### config.mk
export PLATFORM = asap7
export DESIGN_NAME = ram_loader
export DESIGN_NICKNAME = d
export VERILOG_FILES = /design/src/rtl/ram_loader.sv
export SDC_FILE = /design/constraint.sdc
export NUM_CORES = 1
export LEC_CHECK = 0
export ABC_AREA = 1
export BUFFER_PORTS_ARGS = -buffer_cell BUFx2_ASAP7_75t_R
export CAP_MARGIN = 30
export CORE_AREA = 0.8 0.8 10 10.2
export CORNER = BC
export CTS_CLUSTER_SIZE = 20
export DETAILED_ROUTE_END_ITERATION = 8
export DIE_AREA = 0 0 10.8 11
export HOLD_SLACK_MARGIN = 15.0
export PLACE_DENSITY = 0.72
export SLEW_MARGIN = 20
export SYNTH_ARGS = -nofsm -noshare
export SYNTH_HDL_FRONTEND = slang
export SYNTH_SLANG_ARGS = --single-unit
### constraint.sdc
# times in ps, capacitances in fF
create_clock -name clk -period 220 [get_ports clk]
set_input_delay 11 -clock clk [delete_from_list [all_inputs] [get_ports clk]]
set_output_delay 11 -clock clk [all_outputs]
set_load 1 [all_outputs]
### src/rtl/ram_loader.sv
// Byte-stream RAM loader: receives a framed program image (sync, length, payload,
// checksum), writes the payload into RAM and releases the CPU from reset on success.
package arch_defs_pkg;
  localparam int ADDR_WIDTH = 4;
  localparam int DATA_WIDTH = 8;
endpackage

module ram_loader #(
  parameter int                    ADDR_WIDTH = arch_defs_pkg::ADDR_WIDTH,
  parameter int                    DATA_WIDTH = arch_defs_pkg::DATA_WIDTH,
  parameter logic [DATA_WIDTH-1:0] SYNC_BYTE  = 8'hA5
) (
  input  logic                  clk,
  input  logic                  reset,
  input  logic [DATA_WIDTH-1:0] rx_data,
  input  logic                  rx_valid,
  output logic                  rx_ready,
  output logic                  ram_we,
  output logic [ADDR_WIDTH-1:0] ram_addr,
  output logic [DATA_WIDTH-1:0] ram_wdata,
  output logic                  cpu_reset,
  output logic                  load_done,
  output logic                  load_error
);

  // Length holds values up to 2^ADDR_WIDTH, so it needs one bit more than an address.
  localparam int LW = ADDR_WIDTH + 1;
  localparam int CW = (DATA_WIDTH > LW) ? DATA_WIDTH : LW;
  localparam logic [CW-1:0] DEPTH_C = CW'(1) << ADDR_WIDTH;

  typedef enum logic [2:0] {
    S_SYNC, S_LEN, S_DATA, S_WRITE, S_CHK, S_DONE, S_ERROR
  } state_t;

  state_t                state_q, state_d;
  logic [LW-1:0]         len_q, len_d;
  logic [ADDR_WIDTH-1:0] addr_q, addr_d;
  logic [DATA_WIDTH-1:0] sum_q, sum_d;
  logic [DATA_WIDTH-1:0] wdata_q, wdata_d;
  logic                  ram_we_q, rx_ready_q, cpu_reset_q, load_done_q, load_error_q;

  logic                  fire;
  logic [CW-1:0]         rx_ext;
  logic [LW-1:0]         addr_next;

  assign fire      = rx_valid && rx_ready_q;
  assign rx_ext    = CW'(rx_data);
  assign addr_next = {1'b0, addr_q} + LW'(1);

  always_comb begin
    state_d = state_q;
    len_d   = len_q;
    addr_d  = addr_q;
    sum_d   = sum_q;
    wdata_d = wdata_q;
    case (state_q)
      S_SYNC, S_DONE, S_ERROR: begin
        if (fire && rx_data == SYNC_BYTE) state_d = S_LEN;
      end
      S_LEN: begin
        if (fire) begin
          if (rx_ext == '0 || rx_ext > DEPTH_C) begin
            state_d = S_ERROR;
          end else begin
            len_d   = LW'(rx_ext);
            addr_d  = '0;
            sum_d   = '0;
            state_d = S_DATA;
          end
        end
      end
      S_DATA: begin
        if (fire) begin
          wdata_d = rx_data;
          sum_d   = sum_q + rx_data;
          state_d = S_WRITE;
        end
      end
      S_WRITE: begin
        addr_d  = addr_next[ADDR_WIDTH-1:0];
        state_d = (addr_next == len_q) ? S_CHK : S_DATA;
      end
      S_CHK: begin
        if (fire) state_d = (rx_data == sum_q) ? S_DONE : S_ERROR;
      end
      default: state_d = S_SYNC;
    endcase
  end

  // Status outputs are decoded from the next state so they line up with the state register.
  always_ff @(posedge clk) begin
    if (reset) begin
      state_q      <= S_SYNC;
      len_q        <= '0;
      addr_q       <= '0;
      sum_q        <= '0;
      wdata_q      <= '0;
      ram_we_q     <= 1'b0;
      rx_ready_q   <= 1'b1;
      cpu_reset_q  <= 1'b1;
      load_done_q  <= 1'b0;
      load_error_q <= 1'b0;
    end else begin
      state_q      <= state_d;
      len_q        <= len_d;
      addr_q       <= addr_d;
      sum_q        <= sum_d;
      wdata_q      <= wdata_d;
      ram_we_q     <= (state_d == S_WRITE);
      rx_ready_q   <= (state_d != S_WRITE);
      cpu_reset_q  <= (state_d != S_DONE);
      load_done_q  <= (state_d == S_DONE);
      load_error_q <= (state_d == S_ERROR);
    end
  end

  assign rx_ready   = rx_ready_q;
  assign ram_we     = ram_we_q;
  assign ram_addr   = addr_q;
  assign ram_wdata  = wdata_q;
  assign cpu_reset  = cpu_reset_q;
  assign load_done  = load_done_q;
  assign load_error = load_error_q;

endmodule

---- Word-level counts from Yosys, hierarchy flattened ----
Cells that the tools add are included.
word-level totals
  register bits ........................... 33
  input bits .............................. 11
  output and inout bits ................... 17
  logic and storage cells ................. 58
operators by class
  add/sub/neg operators ................... 2
  $lt $le $gt $ge ......................... 1
  equality and inequality tests ........... 17
  multiplexer cells ....................... 15
  bitwise logic cells ..................... 1
  reduce and logical (&&, ||, !) cells .... 12
operator list
  operator                                             count
  2-to-1 mux 8 bit                                     3
  2-to-1 mux 3 bit                                     6
  one-hot mux 8 bit (2 select lines)                   1
  == test 3 bit (second input constant)                5
  one-hot mux 3 bit (5 select lines)                   1
  == test 3 x 2 -> 1 bit (second input constant)       3
  adder 8 bit                                          1
  == test 8 bit                                        1
  == test 8 bit (second input constant)                1
  > comparator 8 x 5 -> 1 bit (second input constant)  1
  zero test 8 bit                                      1
  2-to-1 mux 4 bit                                     2
  one-hot mux 4 bit (2 select lines)                   1
  != test 2 bit (second input constant)                3
  AND reduction 3 bit                                  2
  adder 4 x 1 -> 5 bit (second input constant)         1
  == test 5 bit                                        1
  AND reduction 4 bit                                  1
  nonzero test 2 bit                                   2
  == test 3 x 1 -> 1 bit (second input constant)       1
  zero test 3 bit                                      1
  != test 3 x 2 -> 1 bit (second input constant)       1
  != test 3 bit (second input constant)                1
  OR reduction 3 bit                                   1
  5 further kinds                                      6

---- Longest topological paths before layout ----
Gate-level depths: netlist of the first run.
  depth in word-level cells ............... 6
  mapped depth ............................ 11
  gate-level depth less buffers ........... 11

---- Least setup slack after synthesis of the first run ----
Ideal clock, no wire load.
  kind .................................... reg-to-reg
  start point ............................. register sum_q[0]
  end point ............................... register sum_q[7]
  library setup time ...................... 14.0 ps
  arrival time ............................ 213.0 ps
  path slack .............................. -7.0 ps
  cell stages (with the launch flop) ...... 12
  cells stage by stage .................... DFFHQNx1 INVx1 NAND2x1 FAx1 AO21x1 AO22x1 FAx1 OA21x2 OAI22x1 XNOR2x2 NAND2x1 AOI21x1
between the ends
  longest elaborated chain between the ends .. 3
RTL lines
  element                             RTL line  source
  start, declared                     38        logic [DATA_WIDTH-1:0] sum_q, sum_d;
  start signal, assigned              107       sum_q <= sum_d;
  adder 8 bit                         75        sum_d = sum_q + rx_data;
  2-to-1 mux 8 bit                    73        if (fire) begin
  one-hot mux 8 bit (2 select lines)  56        case (state_q)
Every way passes these cells. The select of a mux whose other input is x is not followed.
A chain may end at the register's enable or synchronous reset.

---- Final worst setup path of the first run ----
Same ends and word-level chain as after synthesis.

==> impl_results.md, run 1 <==
- Run status: complete, but fails checks
- Failing checks: negative setup slack
- Vias: ~2,300
- Vias/cell: 5.739
- Synth async-reset ratio: 0%
- WHS Path Cells: 4
- Worst Path Max Fanout: 2
- Class of the worst hold path: in -> reg
- Min-Delay Startpoint: reset
- Worst-Skew Late Latency: between 30 and 40 ps
- Nets: between 300 and 400
- Final setup fails: 1
- Dpl hpwl: 430.2 um
- Cell taking the most area after synthesis: DFFHQNx1
- Yosys cell types: 29
- Syn avg cell area: 0.1259 sq um
- Routed WL: 564 um
- Area delta synth->final: 24.16%
- Worst-Margin Slew: roughly 57 ps
- Family with the most delay on the worst path: compound AO/OA/AOI/OAI gates
- WP data required: 249 ps
- Hold EP: ram_wdata[1]
- VDD IR max: approximately 6.4 mV
- Headroom to the max-slew limit: between 80 and 90%
- Placer Congestion: 0.5763
- Pre-antenna DRT Iters: 2
- Critical path class: reg -> reg
- PwrDens: between 20,000 and 25,000 nW/um^2
- F_max: roughly 4.5 GHz
- CP arrival: between 200 and 300 ps
- RSZ-0062 raised after global routing: yes
- Synth cell count leaders: INVx1, DFFHQNx1, AOI21x1, NAND2x1, OAI21x1
- IO Pins: 28
- First-pass GRT wire length: between 900 and 1000 um
- Net count after synthesis: about 270
- Worst reg2reg path depth: 11
- Min Hold Slack: 17.40 ps
- RR Startpoint: sum_q[0]
- Final WS setup: -3.140 ps
- Yosys reg bits: 33
- Ant diodes: 0
- I/O Buffers: 27
- Max_cap viols: 0
- Top_reg_cell synth: DFFHQNx1
- Number of global-route vias before repair: 2,175
- DIE AREA: approximately 120 sq um
- CTS tree: built
- GRT Util Overall: 6.301%
- Share of the synthesized area in the top cell type: between 20 and 30%
- Filler Cells Inserted: 422
- Root buffer selected by CTS: BUFx2
- Worst-path clk slew: 27 ps
- Final hold violation count: 0
- Min Tclk post-route: approximately 220 ps
- Chip width: between 10 and 15 um
- CTS sink cnt: 33
- Slew Limit Fails: 0
- Final period utilization: 101.4%
- Critical Path End Type: flop
- Starting density of the core: slightly below 40%
- Seq/Total Area, Yosys: around 30%
- Setup Total Neg Slack: -3.140 ps
- Max incr delay on CP: roughly 45 ps
- CP max-delay cell: DFFHQNx1
- Worst R2R End: sum_q[7]
- Leakage Power: 26.46 nW
- CP Buf/Inv Count: 1
- DRT iter0 DRCs: 50
- Cell Area, Synth: around 32 sq um
- Detailed-route wire length per cell: approximately 1.4 um
- Most common cell in the netlist: INVx1
- Reg2reg setup slack: -3 ps
- Ratio of cells with drive above 1 in the final layout: a little over a third
- Core box area: ~84 sq um
- Synth Instances: between 200 and 300
- Util after Layout: a little under half
- Top post-synthesis cells by area: DFFHQNx1, AOI21x1, OAI21x1
- Clk_skew: 3.979 ps
- YS warnings: 1
- Worst path cell trace: INVx2 > NAND2x1 > FAx1 > AO21x1 > AO22x2 > FAx1 > OA21x2 > OAI22x1 > XNOR2x2 > NAND2x1 > AOI21x1
- H-Tree Depth: 2
- Drc violations: 0
- Max Root-Sink Buffers: 2
- Inserted Clock Buffers: 5
- Total congestion overflow: 0
- Detail Route Antenna Nets: 0
- Worst setup SP type: flop
- Largest net degree at the start of global routing: 13
- # rows: 34
- Die Span Y: 11 um
cell usage in the layout (no fill, tap or decap), types with 2 or more instances in the layout:
cell type  instances
AND3x1             6
BUFx12             2
XOR2x1             2
INVx3              2
AO21x1             5
XOR2x2            13
INVx2              5
AOI21x1           26
AO22x1             9
BUFx2             54
XNOR2x2            3
NOR3x1             4
INVx1             44
NAND3x1            7
BUFx3             15
NOR2x2             6
NOR2x1            16
OAI21x1           22
OR2x2              3
NAND2x1           25
DFFHQNx1          33
NAND2x2            3
OA21x2             8
OR4x1              2
FAx1               4
routing by layer:
layer / global-route usage (%) / wire length, um / up-vias
M2: 14.55 / 218 / 1206
M4: 1.717 / 54 / 18
M5: 1.776 / 14 / 0
M1: - / - / 949
M6: 0 / 0 / 0
M3: 12.58 / 276 / 88
M7: 0 / 0 / -
cell type report:
cell class                 instances  area [sq um]  area share, %
sequential                        33         9.623          23.87
clock buffer                       8         1.268          3.146
multi-input combinational        169         20.11          49.87
timing repair buffer              64         4.884          12.12
tap                               68         1.983          4.919
inverter                          52         2.449          6.076
state kept, by name (all words and copies together), names as in the netlist:
register and cells:
rx_ready 1, sum_q 8, ram_wdata 8, ram_we 1, ram_addr 4, state_q 3
load_error 1, load_done 1, len_q 5, cpu_reset 1
metrics by stage:
| stage | worst slack [ps] | cell area, sq um | std cells | total power, mW |
|---|---|---|---|---|
| after floorplan | -6.544 | 32.50 | 258 | 0.5975 |
| after global placement | -0.4814 | 37.18 | 361 | 0.6479 |
| after detailed placement | -3.199 | 37.18 | 361 | 0.6499 |
| after CTS | -3.252 | 40.14 | 392 | 0.8911 |
| after global routing | -9.560 | 40.31 | 394 | 0.9193 |
| final | -3.140 | 40.31 | 394 | 0.8889 |
what timing repair did:
action	CTS	global route
resized for setup	0	0
setup buffers	1	2
hold endpoints to repair	24	0
setup endpoints to repair	2	3
pin swaps	2	1
hold buffers	22	0
kinds of logic after synthesis:
logic type               after synthesis  share of synthesized area [%]
AND/OR/NAND/NOR                       74                          24.34
XOR/XNOR                              18                          8.981
flip-flops                            33                          29.64
adder cells (fa/ha/maj)                4                          2.515
buffers and inverters                 56                          8.487
AO/OA/AOI/OAI                         73                          26.04
worst reg2reg max path, stage by stage (launching register included):
cell,delay [ps]
DFFHQNx1,45
INVx2,9
NAND2x1,11
FAx1,17
AO21x1,19
AO22x2,20
FAx1,25
OA21x2,22
OAI22x1,9
XNOR2x2,22
NAND2x1,7
AOI21x1,8
power breakdown:
part           leakage, nW  internal [mW]  total, mW  switching (mW)
clock                 1.13          0.152      0.236          0.0843
combinational         20.0          0.147      0.365           0.219
sequential            5.35          0.267      0.287          0.0204
total                 26.5          0.566      0.889           0.323
worst max path at each step:
stage                     startpoint        to  slack, ps  cells after the start
after detailed placement    sum_q[0]  sum_q[7]         -3                     11
after global routing        sum_q[0]  sum_q[7]        -10                     11
after global placement      sum_q[0]  sum_q[7]       -0.5                     11
final                       sum_q[0]  sum_q[7]         -3                     11
after floorplan             sum_q[0]  sum_q[7]         -7                     11
after CTS                   sum_q[0]  sum_q[7]         -3                     11
(Power assumes the default switching activity.)
==> run 2, diff against run 1 <==
- BUFFER_PORTS_ARGS: -buffer_cell BUFx2_ASAP7_75t_R -> unset
- DONT_BUFFER_PORTS: unset -> 1
- GPL_TIMING_DRIVEN: unset -> 0
- PLACE_DENSITY: 0.72 -> 0.68
==> impl_results.md, run 2 (synthesis results as in run 1) <==
- Area delta synth->final: 20.56% (was 24.16%)
- Most frequent cells in the layout: BUFx2, INVx1, DFFHQNx1 (unchanged)
- Ratio of cells with drive above 1 in the final layout: 34.70% (was 36.50%)
- Inserted Clock Buffers: 5 (unchanged)
- Final period utilization: 105.0% (was 101.4%)
- Util after Layout: 46.45% (was 47.84%)
- Total congestion overflow: 0 (unchanged)
- DRT iter0 DRCs: 26 (was 50)
- Worst-path clk slew: 21 ps (was 27 ps)
- First-pass GRT wire length: 1009 um (was 966 um)
- Core box area: 84.27 sq um (unchanged)
- Slew Limit Fails: 0 (unchanged)
- Worst Path Max Fanout: 2 (unchanged)
- Layout Cells excl Fill: 385 (was 394)
- Routed WL: 601 um (was 564 um)
- Failing checks: negative setup slack (unchanged)
- # rows: 34 (unchanged)
- CTS tree: built (unchanged)
- DIE AREA: 118.8 sq um (unchanged)
- Detail Route Antenna Nets: 0 (unchanged)
- Vias/cell: 5.836 (was 5.739)
- VDD IR max: 6.561 mV (was 6.357 mV)
- Max_cap viols: 0 (unchanged)
- RSZ-0062 raised after global routing: yes (unchanged)
- Pre-antenna DRT Iters: 2 (unchanged)
- I/O Buffers: 0 (was 27)
- Ant diodes: 0 (unchanged)
- Commonest non-fill, non-tap cell in the layout: BUFx2 (unchanged)
- Vias: 2,247 (was 2,261)
- Min Tclk post-route: 231.0 ps (was 223.1 ps)
- CTS sink cnt: 33 (unchanged)
- Die Span Y: 11 um (unchanged)
- Final setup fails: 3 (was 1)
- Detailed-route wire length per cell: 1.561 um (was 1.431 um)
- Placer Congestion: 0.5296 (was 0.5763)
- Worst-Margin Slew: 49.61 ps (was 57.42 ps)
- Worst path cell trace: INVx2 > NAND2x1 > FAx1 > AO21x1 > AO22x2 > FAx1 > BUFx3 > FAx1 > XNOR2x2 > NAND2x1 > AOI21x1 (was INVx2 > NAND2x1 > FAx1 > AO21x1 > AO22x2 > FAx1 > OA21x2 > OAI22x1 > XNOR2x2 > NAND2x1 > AOI21x1)
- WP data required: 247 ps (was 249 ps)
- F_max: 4.329 GHz (was 4.481 GHz)
- Final hold violation count: 0 (unchanged)
- Dpl hpwl: 428.1 um (was 430.2 um)
- IO Pins: 28 (unchanged)
- Final WS setup: -11.02 ps (was -3.140 ps)
- Power Total: 0.8212 mW (was 0.8889 mW)
- Crit path top cell by count: FAx1
- Class of the worst hold path: in -> reg (unchanged)
- GRT Util Overall: 6.677% (was 6.301%)
- Max incr delay on CP: 44 ps (was 45 ps)
- Critical Path End Type: flop (unchanged)
- CP max-delay cell: DFFHQNx1 (unchanged)
- Headroom to the max-slew limit: 84.50% (was 82.06%)
- H-Tree Depth: 2 (unchanged)
- Nets: 331 (was 340)
- Clk_skew: 3.164 ps (was 3.979 ps)
- CTS resizes: 0 (unchanged)
- Max Root-Sink Buffers: 2 (unchanged)
- Drc violations: 0 (unchanged)
- Critical path class: reg -> reg (unchanged)
- Starting density of the core: 38.53% (unchanged)
- Chip width: 10.80 um (unchanged)
- Root buffer selected by CTS: BUFx2 (unchanged)
- Worst setup SP type: flop (unchanged)
- Post-placement cell count: 326 (was 361)
- Largest net degree at the start of global routing: 11 (was 13)
- Leakage Power: 24.89 nW (was 26.46 nW)
- Worst-Skew Late Latency: 38 ps (was 39 ps)
- PwrDens: 20,980 nW/um^2 (was 22,050 nW/um^2)
- CP Buf/Inv Count: 2 (was 1)
- Run status: complete, but fails checks (unchanged)
- CP arrival: 258 ps (was 252 ps)
- Family with the most delay on the worst path: adder cells (was compound AO/OA/AOI/OAI gates)
- Number of global-route vias before repair: 2,210 (was 2,175)
run 2: what timing repair did:
| action | CTS | global route |
|---|---|---|
| hold buffers | 48 | 0 |
| endpoints found under the hold margin | 30 | 0 |
| setup endpoints to repair | 3 | 3 |
| pin swaps | 4 | 0 |
| setup buffers | 3 | 0 |
run 2: worst paths after layout:
| path | startpoint | end | slack [ps] | cells past startpoint |
|---|---|---|---|---|
| worst max-delay path | sum_q[0] | sum_q[6] | -11 | 11 |
| worst min-delay path | rx_data[0] | len_q[0] | 18 | 4 |
| worst max register to register | sum_q[0] | sum_q[6] | -11 | 11 |
| worst min register to register | sum_q[7] | sum_q[7] | 49 | 3 |
run 2: metrics by stage:
| stage | TNS, ps | hold slack (ps) | instance area [sq um] | setup WS, ps |
|---|---|---|---|---|
| after floorplan | -9.393 | 13.60 | 32.50 | -6.544 |
| after global placement | -35.25 | 13.95 | 34.48 | -14.86 |
| after detailed placement | -36.58 | 14.07 | 34.48 | -15.09 |
| after CTS | -18.57 | 16.42 | 39.15 | -9.186 |
| after global routing | -47.00 | 17.21 | 39.15 | -19.09 |
| final | -25.11 | 18.04 | 39.15 | -11.02 |
run 2: worst reg2reg max path: stages, from the launching register on:
cell and delay [ps]:
DFFHQNx1 44, INVx2 8, NAND2x1 11, FAx1 22
AO21x1 21, AO22x2 20, FAx1 21, BUFx3 20
FAx1 14, XNOR2x2 26, NAND2x1 8, AOI21x1 9
run 2: final cells by class:
| cell class | count | area (sq um) |
|---|---|---|
| buffer | 4 | 0.3208 |
| clock buffer | 8 | 0.9040 |
| fill | 428 | 45.13 |
| inverter | 52 | 2.449 |
| multi-input combinational | 169 | 20.11 |
| sequential | 33 | 9.623 |
| tap | 68 | 1.983 |
| timing repair buffer | 51 | 3.762 |
run 2: routing by layer:
metal	global-route usage [%]	vias to the layer above	wire, um
M4	1.962	16	63
M6	0	0	0
M3	13.70	95	293
M5	1.742	0	17
M1	-	930	-
M7	0	-	0
M2	14.98	1206	226
run 2: power breakdown:
group	internal, mW	switching (mW)
logic	0.143	0.214
registers	0.267	0.0221
clock network	0.0974	0.0784
